==> config.mk <==
export PLATFORM = ihp-sg13g2
export DESIGN_NAME = mealy_step_ctrl
export DESIGN_NICKNAME = d
export VERILOG_FILES = /design/src/rtl/mealy_step_ctrl.sv
export SDC_FILE = /design/constraint.sdc
export NUM_CORES = 1
export LEC_CHECK = 0
export ABC_AREA = 1
export BUFFER_PORTS_ARGS = -buffer_cell sg13g2_buf_4
export CAP_MARGIN = 20
export CORE_MARGIN = 20
export CORE_UTILIZATION = 58
export DETAILED_ROUTE_END_ITERATION = 10
export PLACE_DENSITY = 0.82
export SLEW_MARGIN = 20
export SYNTH_ARGS = -nofsm -noshare
export SYNTH_HDL_FRONTEND = slang
export SYNTH_SLANG_ARGS = --single-unit
==> constraint.sdc <==
create_clock -name clk -period 1.6 [get_ports clk]
set_input_delay 0.32 -clock clk [delete_from_list [all_inputs] [get_ports clk]]
set_output_delay 0.32 -clock clk [all_outputs]
set_load 0.01 [all_outputs]
==> src/rtl/mealy_step_ctrl.sv <==
// Step/run controller for an externally stepped FSM: debounced single-step button,
// prescaled auto-run with stop-on-state, and a one-cycle state preload path.
module mealy_step_ctrl #(
    parameter int DEB_CYCLES = 4,
    parameter int TICK_DIV   = 8
) (
    input  logic       clk,
    input  logic       reset,
    input  logic       btn_step,
    input  logic       run_en,
    input  logic [1:0] rate_sel,
    input  logic       load_req,
    input  logic [2:0] load_state,
    input  logic       halt_en,
    input  logic [2:0] halt_state,
    input  logic [2:0] fsm_state,
    output logic       fsm_ctrl,
    output logic       fsm_reset,
    output logic [2:0] fsm_state_in,
    output logic [7:0] step_count,
    output logic       running,
    output logic       halted,
    output logic [2:0] state_dbg
);

    localparam int DW = (DEB_CYCLES > 1) ? $clog2(DEB_CYCLES + 1) : 1;
    localparam int PW = 19;

    typedef enum logic [2:0] {
        IDLE     = 3'd0,
        LOAD     = 3'd1,
        STEP     = 3'd2,
        WAIT_REL = 3'd3,
        RUN      = 3'd4
    } state_t;

    state_t          state_q, state_d;
    logic            sync1_q, sync1_d, sync2_q, sync2_d;
    logic [DW-1:0]   deb_cnt_q, deb_cnt_d;
    logic            btn_db_q, btn_db_d, btn_prev_q, btn_prev_d;
    logic            run_prev_q, run_prev_d;
    logic [PW-1:0]   presc_q, presc_d, period_q, period_d;
    logic            halt_chk_q, halt_chk_d;
    logic            fsm_ctrl_q, fsm_ctrl_d, fsm_reset_q, fsm_reset_d;
    logic [2:0]      fsm_state_in_q, fsm_state_in_d;
    logic [7:0]      step_count_q, step_count_d;
    logic            running_q, running_d, halted_q, halted_d;

    logic            btn_rise, run_rise, tc, take_load;
    logic [PW-1:0]   period_sel;

    always_comb begin
        state_d        = state_q;
        sync1_d        = btn_step;
        sync2_d        = sync1_q;
        deb_cnt_d      = deb_cnt_q;
        btn_db_d       = btn_db_q;
        btn_prev_d     = btn_db_q;
        run_prev_d     = run_en;
        presc_d        = presc_q;
        period_d       = period_q;
        fsm_ctrl_d     = 1'b0;
        fsm_reset_d    = 1'b0;
        fsm_state_in_d = fsm_state_in_q;
        step_count_d   = step_count_q;
        halted_d       = halted_q;
        take_load      = 1'b0;
        // The halt compare looks at fsm_state one cycle after the pulse the FSM consumed.
        halt_chk_d     = (state_q == RUN) && fsm_ctrl_q;

        btn_rise   = btn_db_q && !btn_prev_q;
        run_rise   = run_en && !run_prev_q;
        period_sel = PW'(TICK_DIV) << rate_sel;
        tc         = (presc_q == period_q - 1'b1);

        if (sync2_q == btn_db_q) begin
            deb_cnt_d = '0;
        end else if (deb_cnt_q == DW'(DEB_CYCLES - 1)) begin
            btn_db_d  = !btn_db_q;
            deb_cnt_d = '0;
        end else begin
            deb_cnt_d = deb_cnt_q + 1'b1;
        end

        case (state_q)
            IDLE: begin
                if (load_req) begin
                    take_load = 1'b1;
                end else if (run_rise) begin
                    state_d  = RUN;
                    presc_d  = '0;
                    period_d = period_sel;
                    halted_d = 1'b0;
                end else if (btn_rise) begin
                    state_d      = STEP;
                    fsm_ctrl_d   = 1'b1;
                    step_count_d = step_count_q + 8'd1;
                end
            end
            LOAD: state_d = IDLE;
            STEP: begin
                if (load_req) take_load = 1'b1;
                else          state_d   = WAIT_REL;
            end
            WAIT_REL: begin
                if (load_req)       take_load = 1'b1;
                else if (!btn_db_q) state_d   = IDLE;
            end
            RUN: begin
                if (load_req) begin
                    take_load = 1'b1;
                end else if (!run_en) begin
                    state_d = IDLE;
                end else if (halt_en && halt_chk_q && (fsm_state == halt_state)) begin
                    state_d  = IDLE;
                    halted_d = 1'b1;
                end else if (tc) begin
                    // New rate_sel is only sampled here, so a running period is never cut short.
                    fsm_ctrl_d   = 1'b1;
                    step_count_d = step_count_q + 8'd1;
                    presc_d      = '0;
                    period_d     = period_sel;
                end else begin
                    presc_d = presc_q + 1'b1;
                end
            end
            default: state_d = IDLE;
        endcase

        if (take_load) begin
            state_d        = LOAD;
            fsm_ctrl_d     = 1'b0;
            fsm_reset_d    = 1'b1;
            fsm_state_in_d = load_state;
            step_count_d   = 8'd0;
            halted_d       = 1'b0;
        end

        running_d = (state_d == RUN);
    end

    always_ff @(posedge clk) begin
        if (reset) begin
            state_q        <= IDLE;
            sync1_q        <= 1'b0;
            sync2_q        <= 1'b0;
            deb_cnt_q      <= '0;
            btn_db_q       <= 1'b0;
            btn_prev_q     <= 1'b0;
            run_prev_q     <= 1'b0;
            presc_q        <= '0;
            period_q       <= '0;
            halt_chk_q     <= 1'b0;
            fsm_ctrl_q     <= 1'b0;
            fsm_reset_q    <= 1'b0;
            fsm_state_in_q <= 3'd0;
            step_count_q   <= 8'd0;
            running_q      <= 1'b0;
            halted_q       <= 1'b0;
        end else begin
            state_q        <= state_d;
            sync1_q        <= sync1_d;
            sync2_q        <= sync2_d;
            deb_cnt_q      <= deb_cnt_d;
            btn_db_q       <= btn_db_d;
            btn_prev_q     <= btn_prev_d;
            run_prev_q     <= run_prev_d;
            presc_q        <= presc_d;
            period_q       <= period_d;
            halt_chk_q     <= halt_chk_d;
            fsm_ctrl_q     <= fsm_ctrl_d;
            fsm_reset_q    <= fsm_reset_d;
            fsm_state_in_q <= fsm_state_in_d;
            step_count_q   <= step_count_d;
            running_q      <= running_d;
            halted_q       <= halted_d;
        end
    end

    assign fsm_ctrl     = fsm_ctrl_q;
    assign fsm_reset    = fsm_reset_q;
    assign fsm_state_in = fsm_state_in_q;
    assign step_count   = step_count_q;
    assign running      = running_q;
    assign halted       = halted_q;
    assign state_dbg    = state_q;

endmodule

==> ihp-sg13g2_excerpts/config.mk <==
# Some lines of ihp-sg13g2/config.mk
# The design's config.mk overrides what is set with ?=.
export DONT_USE_CELLS += \
sg13g2_lgcp_1 \
sg13g2_sighold \
sg13g2_slgcp_1 \
sg13g2_dfrbp_2
export MIN_ROUTING_LAYER    ?= Metal2
export MAX_ROUTING_LAYER    ?= Metal5
==> ihp-sg13g2_excerpts/tech.lef <==
# Some lines of ihp-sg13g2/lef/sg13g2_tech.lef
LAYER Metal1
  TYPE ROUTING ;
  DIRECTION HORIZONTAL ;
  PITCH 0.42 ;
  WIDTH 0.16 ;
END Metal1
LAYER Metal2
  TYPE ROUTING ;
  DIRECTION VERTICAL ;
  PITCH 0.48 ;
  WIDTH 0.20 ;
END Metal2
LAYER Metal3
  TYPE ROUTING ;
  DIRECTION HORIZONTAL ;
  PITCH 0.42 ;
  WIDTH 0.20 ;
END Metal3
LAYER Metal4
  TYPE ROUTING ;
  DIRECTION VERTICAL ;
  PITCH 0.48 ;
  WIDTH 0.20 ;
END Metal4
LAYER Metal5
  TYPE ROUTING ;
  DIRECTION HORIZONTAL ;
  PITCH 0.42 ;
  WIDTH 0.20 ;
END Metal5
# Some lines of ihp-sg13g2/lef/sg13g2_stdcell.lef
SITE CoreSite
  CLASS CORE ;
  SIZE 0.48 BY 3.78 ;
END CoreSite
==> ihp-sg13g2_excerpts/setRC.tcl <==
# Some lines of ihp-sg13g2/setRC.tcl
# Resistance in kohm and capacitance in pF, per um of wire. Final timing uses extracted values instead.
set_layer_rc -layer Metal2 -resistance 2.53519E-03 -capacitance 1.69121E-04
set_layer_rc -layer Metal3 -resistance 1.54329E-03 -capacitance 1.82832E-04
set_layer_rc -layer Metal4 -resistance 6.31424E-04 -capacitance 1.66454E-04
set_layer_rc -layer Metal5 -resistance 6.84051E-04 -capacitance 8.57431E-05
set_wire_rc -signal -resistance 2.07259E-03 -capacitance 1.73072E-04
set_wire_rc -clock -resistance 2.48603E-03 -capacitance 1.44812E-04
==> ihp-sg13g2_excerpts/cells.lib <==
/* An excerpt, not the whole library; the values are those that the flow read. It holds, for a
   selection of cell families, the type with the most total area after synthesis of the first run.
   Some cells of the worst setup path after synthesis of the first run are included. Delay tables
   are given for some arcs of that path, cut to the rows and columns near its slews and loads. Of an
   arc's conditions, only those that set its delay on the path are kept. Everything else is left
   out. */
/* ihp-sg13g2/lib/sg13g2_stdcell_typ_1p20V_25C.lib */
library (sg13g2_stdcell_typ_1p20V_25C) {
  delay_model : table_lookup;
  capacitive_load_unit (1,pf);
  leakage_power_unit : "1pW";
  time_unit : "1ns";
  voltage_unit : "1V";
  nom_temperature : 25;
  nom_voltage : 1.2;
  operating_conditions (sg13g2_stdcell_typ_1p20V_25C) {
    process : 1;
    temperature : 25;
    voltage : 1.2;
  }
  lu_table_template (TIMING_DELAY_7x7ds1) {
    variable_1 : input_net_transition;
    variable_2 : total_output_net_capacitance;
  }
  cell (sg13g2_a221oi_1) {
    area : 14.5152;
    pin (Y) {
      direction : "output";
      function : "!((A1*A2)+(B1*B2)+C1)";
      timing () {
        related_pin : "B1";
        timing_sense : negative_unate;
        timing_type : combinational;
        when : "(A1 * !A2 * B2 * !C1)";
        cell_rise (TIMING_DELAY_7x7ds1) {
          index_1 ("0.0186, 0.0966, 0.174");
          index_2 ("0.001, 0.0234");
          values ( \
            "0.0954356, 0.296232", \
            "0.122105, 0.32595", \
            "0.141586, 0.351917" \
          );
        }
      }
    }
    pin (A1) {
      direction : "input";
      capacitance : 0.00296655;
    }
    pin (A2) {
      direction : "input";
      capacitance : 0.00300247;
    }
    pin (B1) {
      direction : "input";
      capacitance : 0.00292453;
    }
    pin (B2) {
      direction : "input";
      capacitance : 0.00302059;
    }
    pin (C1) {
      direction : "input";
      capacitance : 0.0028559;
    }
  }
  cell (sg13g2_buf_2) {
    area : 9.072;
    pin (X) {
      direction : "output";
      function : "A";
      timing () {
        related_pin : "A";
        timing_sense : positive_unate;
        timing_type : combinational;
        cell_rise (TIMING_DELAY_7x7ds1) {
          index_1 ("0.0186, 0.0966");
          index_2 ("0.001, 0.0468");
          values ( \
            "0.0560683, 0.126202", \
            "0.0935084, 0.164723" \
          );
        }
      }
    }
    pin (A) {
      direction : "input";
      capacitance : 0.00261926;
    }
  }
  cell (sg13g2_dfrbpq_1) {
    area : 48.9888;
    cell_leakage_power : 510.516;
    pin (Q) {
      direction : "output";
      function : "IQ";
    }
    pin (CLK) {
      direction : "input";
      capacitance : 0.00276968;
    }
    pin (D) {
      direction : "input";
      capacitance : 0.00141962;
    }
    pin (RESET_B) {
      direction : "input";
      capacitance : 0.00508666;
    }
    ff (IQ,IQN) {
      clear : "RESET_B'";
      clocked_on : "CLK";
      next_state : "D";
    }
  }
  cell (sg13g2_inv_1) {
    area : 5.4432;
    pin (Y) {
      direction : "output";
      function : "!(A)";
      timing () {
        related_pin : "A";
        timing_sense : negative_unate;
        timing_type : combinational;
        cell_fall (TIMING_DELAY_7x7ds1) {
          index_1 ("0.0186, 0.0966");
          index_2 ("0.001, 0.0234, 0.039");
          values ( \
            "0.0198838, 0.0721482, 0.106608", \
            "0.0396842, 0.11785, 0.155482" \
          );
        }
      }
    }
    pin (A) {
      direction : "input";
      capacitance : 0.00286745;
    }
  }
  cell (sg13g2_nand2_1) {
    area : 7.2576;
    cell_leakage_power : 81.2456;
    pin (Y) {
      direction : "output";
      function : "!(A*B)";
      timing () {
        related_pin : "A";
        timing_sense : negative_unate;
        timing_type : combinational;
        cell_fall (TIMING_DELAY_7x7ds1) {
          index_1 ("0.0186, 0.0966");
          index_2 ("0.001, 0.0234");
          values ( \
            "0.0301493, 0.124142", \
            "0.0529312, 0.165599" \
          );
        }
      }
    }
    pin (A) {
      direction : "input";
      capacitance : 0.00288593;
    }
    pin (B) {
      direction : "input";
      capacitance : 0.00297812;
    }
  }
  cell (sg13g2_nor2_1) {
    area : 7.2576;
    cell_leakage_power : 82.9235;
    pin (Y) {
      direction : "output";
      function : "!(A+B)";
      timing () {
        related_pin : "B";
        timing_sense : negative_unate;
        timing_type : combinational;
        cell_rise (TIMING_DELAY_7x7ds1) {
          index_1 ("0.0186, 0.0966");
          index_2 ("0.001, 0.0234, 0.039");
          values ( \
            "0.0354437, 0.167884, 0.257977", \
            "0.0583183, 0.203188, 0.293381" \
          );
        }
      }
    }
    pin (A) {
      direction : "input";
      capacitance : 0.00304068;
    }
    pin (B) {
      direction : "input";
      capacitance : 0.00291906;
    }
  }
  cell (sg13g2_o21ai_1) {
    area : 9.072;
    pin (Y) {
      direction : "output";
      function : "!((A1+A2)*B1)";
      timing () {
        related_pin : "A2";
        timing_sense : negative_unate;
        timing_type : combinational;
        cell_rise (TIMING_DELAY_7x7ds1) {
          index_1 ("0.0186, 0.0966");
          index_2 ("0.001, 0.0234");
          values ( \
            "0.0584838, 0.216364", \
            "0.0878974, 0.251992" \
          );
        }
      }
    }
    pin (A1) {
      direction : "input";
      capacitance : 0.00337155;
    }
    pin (A2) {
      direction : "input";
      capacitance : 0.0033406;
    }
    pin (B1) {
      direction : "input";
      capacitance : 0.00320963;
    }
  }
}
The excerpt's cells in the synthesized netlist of the first run:

Instances and area
* dfrbpq_1: number 49, area of all instances 2400.5 µm²
* nand2_1: number 79, area of all instances 573.4 µm²
* nor2_1: number 46, area of all instances 333.8 µm²
* inv_1: number 34, area of all instances 185.1 µm²
* o21ai_1: number 19, area of all instances 172.4 µm²
* buf_2: number 3, area of all instances 27.2 µm²
* a221oi_1: number 1, area of all instances 14.5 µm²
* other types (21): number 120, area of all instances 1217.3 µm²
* total: number 351, area of all instances 4924.2 µm²

Worst setup path after synthesis of the first run, arc by arc:

OpenSTA, ideal clock, no wires.

* kind: input port to flip-flop
* input arrival: 0.3200 ns

Arcs
* inv_1: timing arc A -> Y, edges rise -> fall, input transition 0.0000 ns, fanout 2, load capacitance 0.0057 pF, cell delay 0.0248 ns
* nand2_1: timing arc A -> Y, edges fall -> rise, input transition 0.0204 ns, fanout 1, load capacitance 0.0029 pF, cell delay 0.0288 ns
* nand3_1: timing arc A -> Y, edges rise -> fall, input transition 0.0223 ns, fanout 1, load capacitance 0.0028 pF, cell delay 0.0564 ns
* nor2_1: timing arc B -> Y, edges fall -> rise, input transition 0.0492 ns, fanout 1, load capacitance 0.0029 pF, cell delay 0.0562 ns
* nand2_1: timing arc A -> Y, edges rise -> fall, input transition 0.0489 ns, fanout 3, load capacitance 0.0088 pF, cell delay 0.0744 ns
* o21ai_1: timing arc A2 -> Y, edges fall -> rise, input transition 0.0660 ns, fanout 1, load capacitance 0.0027 pF, cell delay 0.0884 ns
* buf_2: timing arc A -> X, edges rise -> rise, input transition 0.0700 ns, fanout 9, load capacitance 0.0271 pF, cell delay 0.1211 ns
* buf_2: timing arc A -> X, edges rise -> rise, input transition 0.0669 ns, fanout 10, load capacitance 0.0296 pF, cell delay 0.1235 ns
* nand2_1: timing arc A -> Y, edges rise -> fall, input transition 0.0717 ns, fanout 1, load capacitance 0.0029 pF, cell delay 0.0549 ns
* a221oi_1: timing arc B1 -> Y, edges fall -> rise, input transition 0.0394 ns, fanout 1, load capacitance 0.0014 pF, cell delay 0.1062 ns

* arrival: 1.0546 ns
* data required time: 1.4618 ns
* setup slack: 0.4072 ns

==> results.env, run 1 <==
REG2REG_SLACK_PS=160
ROUTED_WL_MM=8.62
PART_OF_THE_YOSYS_AREA_USED_FOR_SEQUENTIAL_ELEMENTS_PCT=48.7
SYNTHESIS.AREA_SQ_UM=4920
WORST_PATH_ARRIVAL_PS=1550
GRT_REMAINING_OVERFLOW=0
MAXCAPVIOLCOUNT=0
YOSYS_CELL_TYPES=28
H-TREE-DEPTH=3
HOLD_PATH_END='sync2_q$_SDFF_PP0_'
PORT_BUFFERS=34
TIMING.FMAX_GHz=0.695
ROUTE.DETAILED.VIAS_PER_INST=5.30
FIN_CELLS=460
VIAS=2440
WORST_R2R_PATH_DEPTH=11
DRT-PASS1-ITER-COUNT=4
MAXSLEWHEADROOM_PCT=90.3
PLACEMENT_ROWS=23
DRC=0
NUMBER_OF_VIOLATIONS_REPORTED_AT_THE_END_OF_DETAILED_ROUTING_ITERATION_0=116
NUMPLACEDINSTANCES=440
WORST_HOLD_PATH_STARTPOINT='reset'
TRITONCTS='built'
CRIT_REQUIRED_PS=1710
CORE_REGION_AREA_SQ_UM=7970
POWER.DENSITY_CELL_AREA_nW_PER_UM2=393
LARGEST_NET_DEGREE_AT_THE_START_OF_GLOBAL_ROUTING=9
RUN_STATUS='complete, no violations'
WORST_SETUP_SKEW_AFTER_LAYOUT_PS=7.06
SYNTH_SEQ_CELLS=49
NETLIST_INSTANCES=351
MULTI_INPUT_COMB_AREA_SQ_UM=2260
CLOCKROOTBUFFER='buf_4'
SLOWEST_STAGE='dfrbpq_1'
MIN_PERIOD_OVER_PERIOD_PCT=89.9
DIE_AREA_SQ_UM=17500
GRT_USAGE_PCT=7.06
TIMING.CRITICAL_PATH.FROM_TYPE='flip-flop'
NUMBER_OF_ANTENNA_VIOLATIONS_AT_THE_FIRST_CHECK_IN_GLOBAL_ROUTING=0
IOPINCOUNT=35
SETUP.WORST_PATH.START='period_q[3]$_SDFFE_PP0P_'
NUM-FILL-CELLS=394
YOSYSWARNINGS=1
POWER.STATIC_LEAKAGE_nW=145
FINALMAXSLEWVIOLATIONS=0
CRITICAL_PATH.REG2REG.STARTPOINT='period_q[3]$_SDFFE_PP0P_'
DIEHEIGHT_UM=132
POST_ROUTE_CELLS_DRIVE_ABOVE_1_SHARE_PCT=12.0
SETUP_VIOLATIONS=0
SYNTH_TOP_FLOP_CELL='dfrbpq_1'
FANOUT_VIOLATIONS=0
METAL3_WIRELENGTH_MM=3.62
SYNTH_TOP_AREA_SHARE_PCT=48.7
WORSTSETUPPATHTYPE='reg -> reg'
NETS=472
FINAL.HOLD.WORST_SLACK_PS=229
METAL2WIRELENGTH_MM=4.68
ANTENNA_CELLS=0
WORST_SLEW_PIN_SLEW_PS=242
CLOCK-SINKS=49
MAX-CLOCK-PATH-BUFFERS=2
VDD_DROP_MAX_mV=4.74
AVERAGE_WIRE_PER_STANDARD_CELL_UM=18.7
FLOW.AREA_GROWTH_FROM_SYNTHESIS_PCT=22.1
FIN_SETUP_TNS_PS=0
HOLD_DEPTH=2
ROUTABILITYCONGESTION=0.521
PATH_CELLS='nor2_1, nand2_2, nand2_1, nand2_1, xnor2_1, nor2_1, nand3_1, buf_1, buf_1, nand3_1, a21oi_1'
CTS.CLK_SLEW.WORST_PATHS_PS=50
GRT_PASS1_WL_MM=14.1
TIMING.CRITICAL_PATH.FANOUT_MAX=8
CTS-BUFFERS-INSERTED=9
CTS.HOLD.BUFFERS_ADDED=0
AREA.SEQUENTIAL_SQ_UM=2400
FLOORPLAN.TAPCELLS=0
POST-DP-HPWL_MM=6.97
WORST_SETUP_PATH_END_KIND='flip-flop'
CLK_LATENCY_PS=240
DETAILROUTE.WIRELENGTH.METAL4_UM=284
ENDPOINT_OF_THE_LOWEST_SLACK_REGISTER_TO_REGISTER_PATH='step_count[4]$_SDFFE_PP0P_'
DIE_WIDTH_UM=132
TIMING.HOLD.WORST.CLASS='in -> reg'
SYNTHDOMINANTAREACELLTYPE='dfrbpq_1'
DETAIL-ROUTE-ANTENNA-NETS=0
START_UTIL_PCT=61.8
GRT_PASS1_VIAS=2367
CPPEAKSTAGEDELAY_PS=220
AVERAGE_CELL_AREA_AFTER_SYNTHESIS_SQ_UM=14.0
FINAL.MIN_CLOCK_PERIOD_PS=1440
GRT_SETUP_UNREPAIRED='no'
NETLIST_TOP_CELLS_AREA='dfrbpq_1 (49%), nand2_1 (12%), nor2_1 (6.8%), nand3_1 (5.0%), a21oi_1 (4.2%)'
REPORT.FINAL.HOLD_VIOL_COUNT=0
==> routing by layer <==
| layer | vias to the layer above | part of all wire (%) | GRT usage [%] |
|---|---|---|---|
| Metal5 | - | 0.38 | 0 |
| Metal4 | 2 | 3.3 | 0 |
| Metal3 | 63 | 42 | 10.9 |
| Metal2 | 1039 | 54 | 18.3 |
| Metal1 | 1336 | - | - |
==> layout make-up <==
class                      count  share of cell area (%)
sequential                    49                    39.9
multi-input combinational    257                    37.5
timing repair buffer          54                    10.6
tie                           49                    5.91
inverter                      35                    3.20
clock buffer                   9                    2.17
clock inverter                 7                   0.633
==> critical path, delay by kind of cell (launching register included) <==
kind,cells,cell delay [ps]
xor gates and xnor gates,1,120
buffers and inverters,2,250
AOI/OAI and AO/OA,1,80
and+or+nand+nor,7,650
DFF,1,220
==> registers in the layout, summed over array words and instances (netlist names) <==
| register | flops |
|---|---|
| step_count | 8 |
| halt_chk_q | 1 |
| btn_db_q | 1 |
| btn_prev_q | 1 |
| running | 1 |
| presc_q | 19 |
| state_dbg | 2 |
| deb_cnt_q | 3 |
| sync2_q | 1 |
| run_prev_q | 1 |
| fsm_state_in | 3 |
| fsm_ctrl | 1 |
| fsm_reset | 1 |
| halted | 1 |
| period_q | 4 |
| sync1_q | 1 |
==> power by group <==
part           switching [mW]  internal [mW]
clock                   0.278          0.220
combinational           0.109         0.0728
sequential            0.00991           1.68
total                   0.397           1.97
==> stage by stage <==
stage	util, %	area [sq um]	setup slack [ps]	power, mW
CTS	75.1	5980	130	2.37
floorplan	-	5270	407	1.82
finish	75.5	6010	162	2.37
detailed placement	72.9	5810	125	1.88
global route	75.5	6010	30.8	2.44
global placement	72.9	5810	159	1.88
==> how the worst max path moves through the flow <==
stage | end | slack, ps | cells past startpoint
floorplan | presc_q[11]$_SDFFE_PP0P_ | 410 | 10
global placement | presc_q[9]$_SDFFE_PP0P_ | 160 | 11
detailed placement | presc_q[11]$_SDFFE_PP0P_ | 120 | 11
CTS | step_count[6]$_SDFFE_PP0P_ | 130 | 11
global route | step_count[6]$_SDFFE_PP0P_ | 30 | 11
finish | step_count[4]$_SDFFE_PP0P_ | 160 | 11
==> Yosys cell counts (3+ instances only) <==
master and count:
nand2_1 79, dfrbpq_1 49, nor2_1 46, inv_1 34, nand3_1 27, a21oi_1 23, o21ai_1 19, nor3_1 12
nor2b_1 10, xnor2_1 7, buf_1 6, nand2b_1 6, xor2_1 6, a22oi_1 3, buf_2 3, nor3_2 3
==> what timing repair did <==
item | CTS | global route
resized for setup | 0 | 1
setup buffers | 0 | 4
endpoints found under the hold margin | 0 | 0
endpoints found under the setup margin | 0 | 4
==> cell usage in the layout, fill, tap and decap left out, types with 6 or more instances in the layout <==
| cell type | synthesis | layout |
|---|---|---|
| nand3_1 | 27 | 27 |
| nand2_1 | 79 | 78 |
| buf_4 | 0 | 43 |
| o21ai_1 | 19 | 19 |
| nor2b_1 | 10 | 10 |
| nor2_1 | 46 | 46 |
| a21oi_1 | 23 | 23 |
| tiehi | 1 | 49 |
| nand2b_1 | 6 | 6 |
| buf_1 | 6 | 19 |
| dfrbpq_1 | 49 | 49 |
| nor3_1 | 12 | 12 |
| xnor2_1 | 7 | 7 |
| xor2_1 | 6 | 6 |
| inv_1 | 34 | 41 |
==> logic make-up (layout without fill, tap and decap cells) <==
logic type	after synthesis	count (layout)	share of synthesized area, %
compound gates	48	48	9.21
xor+xnor	13	13	3.83
buf+inv	44	105	5.34
flops	49	49	48.7
other cells	1	49	0.147
simple gates	196	196	32.7
(Power assumes the default switching activity.)
==> inputs of run 2 (changes only) <==
--- a/config.mk
+++ b/config.mk
@@ -9,9 +9,10 @@
 export BUFFER_PORTS_ARGS = -buffer_cell sg13g2_buf_4
 export CAP_MARGIN = 20
 export CORE_MARGIN = 20
-export CORE_UTILIZATION = 58
+export CORE_UTILIZATION = 59
+export CTS_BUF_LIST = sg13g2_buf_2 sg13g2_buf_4 sg13g2_buf_8
 export DETAILED_ROUTE_END_ITERATION = 10
-export PLACE_DENSITY = 0.82
+export PLACE_DENSITY = 0.83
 export SLEW_MARGIN = 20
 export SYNTH_ARGS = -nofsm -noshare
 export SYNTH_HDL_FRONTEND = slang
==> run 2 against run 1 <==
Against the previous run:
- sequential share of layout area grew 0.15 points
- critical path depth shrank 2
- utilization is 0.52 points higher
- sequential power about the same
- first-iteration DRC count grew 37%
- largest power group unchanged
- register-to-register slack barely moved
- routed wire length rose by 1.6%
- setup slack got worse by 1.0 ps
- final cell count shrank 1.1%
==> results.env, run 2 (synthesized netlist as in run 1, its figures left out) <==
CRITICAL_PATH.REG2REG.STARTPOINT='state_dbg[0]$_SDFF_PP0_'  # was period_q[3]$_SDFFE_PP0P_
GRT_REMAINING_OVERFLOW=0  # unchanged
MAX-CLOCK-PATH-BUFFERS=2  # unchanged
POWER.SWITCHING_FRACTION_PCT=16.8  # about the same
POWER.DENSITY_CELL_AREA_nW_PER_UM2=395  # was 393 nW/um^2
SETUP_VIOLATIONS=0  # unchanged
FLOW.AREA_GROWTH_FROM_SYNTHESIS_PCT=21.7  # was 22.1%
POST-DP-HPWL_MM=7.14  # was 6.97 mm
CLOCKROOTBUFFER='buf_4'  # unchanged
USE_METAL2_PCT=19.3  # was 18.3%
FLOORPLAN.TAPCELLS=0  # unchanged
START_UTIL_PCT=62.4  # was 61.8%
MIN_PERIOD_OVER_PERIOD_PCT=90.0  # was 89.9%
MAXCAPVIOLCOUNT=0  # unchanged
H-TREE-DEPTH=3  # unchanged
GRT_PASS1_VIAS=2404  # was 2,367
DRC=0  # unchanged
POSTLAYOUTSETUPSLACKWORST_PS=161  # was 162 ps
CTS.HOLD.BUFFERS_ADDED=0  # unchanged
POWER.SHARE.CLOCK_PCT=21.0  # was 21.1%
WORST_SETUP_SKEW_AFTER_LAYOUT_PS=5.13  # was 7.06 ps
NUMBER_OF_ANTENNA_VIOLATIONS_AT_THE_FIRST_CHECK_IN_GLOBAL_ROUTING=0  # unchanged
IOPINCOUNT=35  # unchanged
CTS.CLK_SLEW.WORST_PATHS_PS=50  # about the same
GRT_USE_METAL3_PCT=11.0  # was 10.9%
CELL_INTERNAL_PWR_mW=1.97  # about the same
TIMING.CRITICAL_PATH.FANOUT_MAX=7  # was 8
CLK_LATENCY_PS=230  # was 240 ps
DIE_AREA_SQ_UM=17300  # was 17,500 sq um
CORE_REGION_AREA_SQ_UM=7890  # was 7970 sq um
SETUP.WORST_PATH.START='state_dbg[0]$_SDFF_PP0_'  # was period_q[3]$_SDFFE_PP0P_
MAXSLEWHEADROOM_PCT=88.4  # was 90.3%
WORST_HOLD_PATH_STARTPOINT='btn_step'  # was reset
TIMING.CRITICAL_PATH.FROM_TYPE='flip-flop'  # unchanged
LARGEST_REGISTER_FF_COUNT=19  # unchanged
ANTENNA_CELLS=0  # unchanged
DPL_WORST_SLACK_PS=104  # was 125 ps
WORSTSETUPPATHTYPE='reg -> reg'  # unchanged
NUMBER_OF_VIOLATIONS_REPORTED_AT_THE_END_OF_DETAILED_ROUTING_ITERATION_0=159  # was 116
DIEHEIGHT_UM=131  # was 132 um
DRT-PASS1-ITER-COUNT=4  # unchanged
PLACEMENT_ROWS=23  # unchanged
DIE_WIDTH_UM=131  # was 132 um
REPORT.FINAL.HOLD_VIOL_COUNT=0  # unchanged
POST_ROUTE_CELLS_DRIVE_ABOVE_1_SHARE_PCT=12.1  # was 12.0%
ROUTE.DETAILED.VIAS_PER_INST=5.28  # was 5.30
TIMING.FMAX_GHz=0.695  # about the same
VDD_DROP_MAX_mV=3.81  # was 4.74 mV
WORST_SLEW_PIN_SLEW_PS=292  # was 242 ps
FIN_SETUP_TNS_PS=0  # unchanged
VIAS=2401  # was 2,440
CTS.REPAIR_TIMING.SETUP_BUFFER_COUNT=0  # unchanged
FANOUT_VIOLATIONS=0  # unchanged
LAYOUT_COMMONEST_CELL='nand2_1'  # unchanged
POWER_mW=2.37  # about the same
CRIT_REQUIRED_PS=1680  # was 1710 ps
COMB_POWER_SHARE_PCT=7.8  # was 7.7%
POSTLAYOUTCOREUTIL_PCT=76.0  # was 75.5%
TIMING.HOLD.WORST.CLASS='in -> reg'  # unchanged
ROUTABILITYCONGESTION=0.512  # was 0.521
METAL3_WIRELENGTH_MM=3.70  # was 3.62 mm
DETAIL-ROUTE-ANTENNA-NETS=0  # unchanged
LARGEST_NET_DEGREE_AT_THE_START_OF_GLOBAL_ROUTING=9  # unchanged
FINAL.MIN_CLOCK_PERIOD_PS=1440  # about the same
GRT_USAGE_PCT=7.30  # was 7.06%
NETS=467  # was 472
DETAILROUTE.WIRELENGTH.METAL4_UM=263  # was 284 um
PWR-SHARE-SEQ_PCT=71.2  # was 71.3%
CTS-BUFFERS-INSERTED=9  # unchanged
AVERAGE_WIRE_PER_STANDARD_CELL_UM=19.3  # was 18.7 um
POWER.STATIC_LEAKAGE_nW=142  # was 145 nW
BIGGEST_REGISTER='presc_q'  # unchanged
CLOCK-SINKS=49  # unchanged
GRT.METAL4_USAGE_PCT=0  # unchanged
TRITONCTS='built'  # unchanged
RUN_STATUS='complete, no violations'  # unchanged
WORST_SETUP_PATH_END_KIND='flip-flop'  # unchanged
LAYOUT.CELLS.MOST_COMMON_LIST='nand2_1 (79), dfrbpq_1 (49), tiehi (49), nor2_1 (45), buf_4 (43)'  # was nand2_1 (78), dfrbpq_1 (49), tiehi (49), nor2_1 (46), buf_4 (43)
FINALMAXSLEWVIOLATIONS=0  # unchanged
CTS_REPAIR_RESIZE_COUNT=0  # unchanged
GRT_SETUP_UNREPAIRED='no'  # unchanged
GRT_PASS1_WL_MM=14.4  # was 14.1 mm
METAL2WIRELENGTH_MM=4.79  # was 4.68 mm
GRT_BUSIEST_LAYER='Metal2'  # unchanged
ROUTED_WL_MM=8.76  # was 8.62 mm
NUM-FILL-CELLS=387  # was 394
PORT_BUFFERS=34  # unchanged
WORST_PATH_ARRIVAL_PS=1520  # was 1550 ps
P_SWITCHING_mW=0.398  # was 0.397 mW
[run 2: changes by cell type in the layout (fill, tap and decap cells not counted)]
cell	delta
nor2_1	-1
buf_8	+1
nand2_1	+1
nor2_2	+1
nand2_2	-1
buf_1	-5
buf_2	-1
[run 2: through the flow]
| step | instances | area, sq um | hold slack, ps |
|---|---|---|---|
| floorplan | 399 | 5270 | 245 |
| global placement | 439 | 5820 | 249 |
| finish | 455 | 5990 | 236 |
| global route | 455 | 5990 | 213 |
| CTS | 455 | 5990 | 227 |
| detailed placement | 439 | 5820 | 254 |
[run 2: cell type report]
class,instances,area [sq um],share of cell area (%)
sequential,49,2400,40.1
multi-input combinational,257,2260,37.7
tie,49,356,5.93
inverter,35,192,3.21
clock inverter,7,38.1,0.636
clock buffer,9,131,2.18
timing repair buffer,49,619,10.3
[run 2: power groups by stage]
stage          logic, mW  registers (mW)  clock network [mW]
2_1_floorplan      0.109            1.71                   0
5_1_grt            0.207            1.68               0.557
4_1_cts            0.183            1.69               0.513
6_report           0.184            1.69               0.497
3_5_place_dp       0.182            1.71                   0
3_3_place_gp       0.175            1.71                   0
[run 2: critical path, stage by stage (launching register included)]
cell and delay (ps):
dfrbpq_1 220, nor2_2 110, nand2_1 90, inv_1 110
nand3_1 100, nor2_1 120, buf_1 140, buf_1 180
o21ai_1 80, a221oi_1 150
[run 2: worst paths after layout]
kind                            cells past startpoint  slack [ps]                  endpoint
worst max-delay path                                9         160  presc_q[11]$_SDFFE_PP0P_
worst min-delay path                                2         240        sync1_q$_SDFF_PP0_
worst max register to register                      9         160  presc_q[11]$_SDFFE_PP0P_
worst min register to register                      1         270        sync2_q$_SDFF_PP0_
[run 2: routing by layer]
metal   part of all wire, %  up-vias
Metal5                    0        -
Metal4                  3.0        0
Metal3                   42       43
Metal2                   55     1036
Metal1                    -     1322
==> inputs of run 3 (changes only) <==
--- a/config.mk
+++ b/config.mk
@@ -12,7 +12,7 @@
 export CORE_UTILIZATION = 59
 export CTS_BUF_LIST = sg13g2_buf_2 sg13g2_buf_4 sg13g2_buf_8
 export DETAILED_ROUTE_END_ITERATION = 10
-export PLACE_DENSITY = 0.83
+export PLACE_DENSITY = 0.85
 export SLEW_MARGIN = 20
 export SYNTH_ARGS = -nofsm -noshare
 export SYNTH_HDL_FRONTEND = slang
==> run 3 against run 2 <==
Against the previous run:
- clock power about the same
- worst hold slack worse by 13 ps
- sequential cell count is the same
- die area stayed put
- global-route usage is 0.053 points lower
- setup slack better by 14 ps
- sequential share of layout area is 0.085 points higher
- first-iteration DRC count fell by 25%
- clock skew barely moved
- final cell count is the same
- via count is 0.54% lower
- critical endpoint is now presc_q[9]$_SDFFE_PP0P_
- largest power group unchanged
==> results.env, run 3 (synthesized netlist as in run 1, its figures left out) <==
PORT_BUFFERS=34  # unchanged
WORST_SLEW_PIN_SLEW_PS=260  # was 292 ps
FLOW.AREA_GROWTH_FROM_SYNTHESIS_PCT=21.4  # was 21.7%
GRT_USAGE_PCT=7.24  # was 7.30%
CLK_LATENCY_PS=230  # about the same
CLOCK-SINKS=49  # unchanged
VIAS=2388  # was 2,401
ROUTABILITYCONGESTION=0.497  # was 0.512
POWER.DENSITY_CELL_AREA_nW_PER_UM2=396  # was 395 nW/um^2
WORST_SETUP_PATH_END_KIND='flip-flop'  # unchanged
P_SWITCHING_mW=0.399  # was 0.398 mW
WORSTSETUPPATHTYPE='reg -> reg'  # unchanged
TIMING.FMAX_GHz=0.702  # was 0.695 GHz
CTS-BUFFERS-INSERTED=9  # unchanged
POSTLAYOUTSETUPSLACKWORST_PS=175  # was 161 ps
DIE_AREA_SQ_UM=17300  # unchanged
MAXCAPVIOLCOUNT=0  # unchanged
GRT_SETUP_UNREPAIRED='no'  # unchanged
NUMBER_OF_ANTENNA_VIOLATIONS_AT_THE_FIRST_CHECK_IN_GLOBAL_ROUTING=0  # unchanged
MAXSLEWHEADROOM_PCT=89.6  # was 88.4%
TIMING.CRITICAL_PATH.FROM_TYPE='flip-flop'  # unchanged
MIN_PERIOD_OVER_PERIOD_PCT=89.1  # was 90.0%
PLACEMENT_ROWS=23  # unchanged
CLOCKROOTBUFFER='buf_4'  # unchanged
MAX-CLOCK-PATH-BUFFERS=2  # unchanged
PATH_CELLS='nor2_2, nand2_1, inv_1, nand3_1, nor2_1, buf_1, buf_1, nand2_1, o21ai_1, and2_1'  # was nor2_2, nand2_1, inv_1, nand3_1, nor2_1, buf_1, buf_1, o21ai_1, a221oi_1
GRT_REMAINING_OVERFLOW=0  # unchanged
SETUP_VIOLATIONS=0  # unchanged
DPL_WORST_SLACK_PS=106  # was 104 ps
FINAL.MIN_CLOCK_PERIOD_PS=1430  # was 1440 ps
DRC=0  # unchanged
FANOUT_VIOLATIONS=0  # unchanged
TRITONCTS='built'  # unchanged
COMB_POWER_SHARE_PCT=7.8  # about the same
VDD_DROP_MAX_mV=7.72  # was 3.81 mV
POWER.SWITCHING_FRACTION_PCT=16.9  # was 16.8%
CELL_INTERNAL_PWR_mW=1.97  # about the same
POST-ROUTE-CELL-AREA_SQ_UM=5980  # was 5990 sq um
GRT_PASS1_VIAS=2441  # was 2,404
POST-DP-HPWL_MM=6.83  # was 7.14 mm
CTS.HOLD.BUFFERS_ADDED=0  # unchanged
LARGEST_NET_DEGREE_AT_THE_START_OF_GLOBAL_ROUTING=9  # unchanged
DRT-PASS1-ITER-COUNT=4  # unchanged
CRIT_REQUIRED_PS=1720  # was 1680 ps
REPORT.FINAL.HOLD_VIOL_COUNT=0  # unchanged
IOPINCOUNT=35  # unchanged
ROUTED_WL_MM=8.69  # was 8.76 mm
WORST_SETUP_SKEW_AFTER_LAYOUT_PS=5.32  # was 5.13 ps
AVERAGE_WIRE_PER_STANDARD_CELL_UM=19.1  # was 19.3 um
NUM-FILL-CELLS=384  # was 387
NUMPLACEDINSTANCES=439  # unchanged
PWR-SHARE-SEQ_PCT=71.2  # about the same
FLOORPLAN.TAPCELLS=0  # unchanged
TIMING.HOLD.WORST.CLASS='in -> reg'  # unchanged
CTS.REPAIR_TIMING.SETUP_BUFFER_COUNT=0  # unchanged
START_UTIL_PCT=62.4  # unchanged
LAYOUT.CELLS.MOST_COMMON_LIST='nand2_1 (77), dfrbpq_1 (49), tiehi (49), nor2_1 (46), buf_4 (43)'  # was nand2_1 (79), dfrbpq_1 (49), tiehi (49), nor2_1 (45), buf_4 (43)
WORST_PATH_ARRIVAL_PS=1550  # was 1520 ps
NETS=467  # unchanged
DETAILED_PLACE.AREA_SQ_UM=5800  # was 5820 sq um
GRT_PASS1_WL_MM=14.5  # was 14.4 mm
ANTENNA_CELLS=0  # unchanged
DIEHEIGHT_UM=131  # unchanged
FINALMAXSLEWVIOLATIONS=0  # unchanged
RUN_STATUS='complete, no violations'  # unchanged
DIE_WIDTH_UM=131  # unchanged
SLOWEST_STAGE='dfrbpq_1'  # unchanged
POWER.STATIC_LEAKAGE_nW=144  # was 142 nW
POWER.SHARE.CLOCK_PCT=21.0  # about the same
CORE_REGION_AREA_SQ_UM=7890  # unchanged
TIMING.CRITICAL_PATH.FANOUT_MAX=6  # was 7
NUMBER_OF_VIOLATIONS_REPORTED_AT_THE_END_OF_DETAILED_ROUTING_ITERATION_0=120  # was 159
FIN_SETUP_TNS_PS=0  # unchanged
H-TREE-DEPTH=3  # unchanged
ROUTE.DETAILED.VIAS_PER_INST=5.25  # was 5.28
CTS.CLK_SLEW.WORST_PATHS_PS=50  # about the same
DETAIL-ROUTE-ANTENNA-NETS=0  # unchanged
CPPEAKSTAGEDELAY_PS=200  # was 220 ps
POST_ROUTE_CELLS_DRIVE_ABOVE_1_SHARE_PCT=12.1  # unchanged
FIN_CELLS=455  # unchanged
CTS_REPAIR_RESIZE_COUNT=0  # unchanged
LARGEST_REGISTER_FF_COUNT=19  # unchanged
LAYOUT_COMMONEST_CELL='nand2_1'  # unchanged
BIGGEST_REGISTER='presc_q'  # unchanged
## run 3: cell types whose count changed in the layout (fill, tap and decap cells not counted)
| cell | previous run | this run |
|---|---|---|
| buf_8 | 1 | 0 |
| nand2_2 | 2 | 4 |
| nand2_1 | 79 | 77 |
| nor2_2 | 3 | 2 |
| buf_1 | 14 | 15 |
| nor2_1 | 45 | 46 |
## run 3: final timing paths
check                           cells past startpoint                  endpoint  slack [ps]                    start
worst min register to register                      1        sync2_q$_SDFF_PP0_         270       sync1_q$_SDFF_PP0_
worst min-delay path                                2  period_q[6]$_SDFFE_PP0P_         220                    reset
worst max register to register                     10   presc_q[9]$_SDFFE_PP0P_         170  state_dbg[0]$_SDFF_PP0_
worst max-delay path                               10   presc_q[9]$_SDFFE_PP0P_         170  state_dbg[0]$_SDFF_PP0_
## run 3: layout make-up
cell class | instances | area [sq um] | area share (%)
Sequential cell | 49 | 2400 | 40.1
Inverter | 35 | 192 | 3.22
Tie cell | 49 | 356 | 5.95
Clock inverter | 7 | 38.1 | 0.637
Timing Repair Buffer | 49 | 602 | 10.1
Multi-Input combinational cell | 257 | 2260 | 37.8
Clock buffer | 9 | 131 | 2.18
## run 3: power groups by stage
stage | Combinational (mW) | Sequential, mW | Clock, mW
finish | 0.183 | 1.69 | 0.497
global route | 0.204 | 1.68 | 0.551
CTS | 0.179 | 1.68 | 0.513
detailed placement | 0.178 | 1.71 | 0
global placement | 0.170 | 1.71 | 0
floorplan | 0.109 | 1.71 | 0
## run 3: through the flow
step / total power [mW] / utilization (%) / hold slack, ps
after floorplan: 1.82 / - / 245
after global placement: 1.88 / 73.6 / 255
after detailed placement: 1.89 / 73.6 / 257
after CTS: 2.38 / 75.7 / 215
after global routing: 2.44 / 75.8 / 204
final: 2.37 / 75.8 / 223
## run 3: worst max-delay path: cells and delay by family (launching register included)
kind / cells / cell delay (ps)
AND/OR/NAND/NOR: 6 / 590
buffers and inverters: 3 / 410
flip-flops: 1 / 200
AO/OA/AOI/OAI: 1 / 90
## run 3: routing by layer
layer	track usage (%)	wire (um)	part of all wire, %
Metal4	0	150	1.7
Metal2	19.8	5010	58
Metal5	0	0	0
Metal3	10.4	3530	41
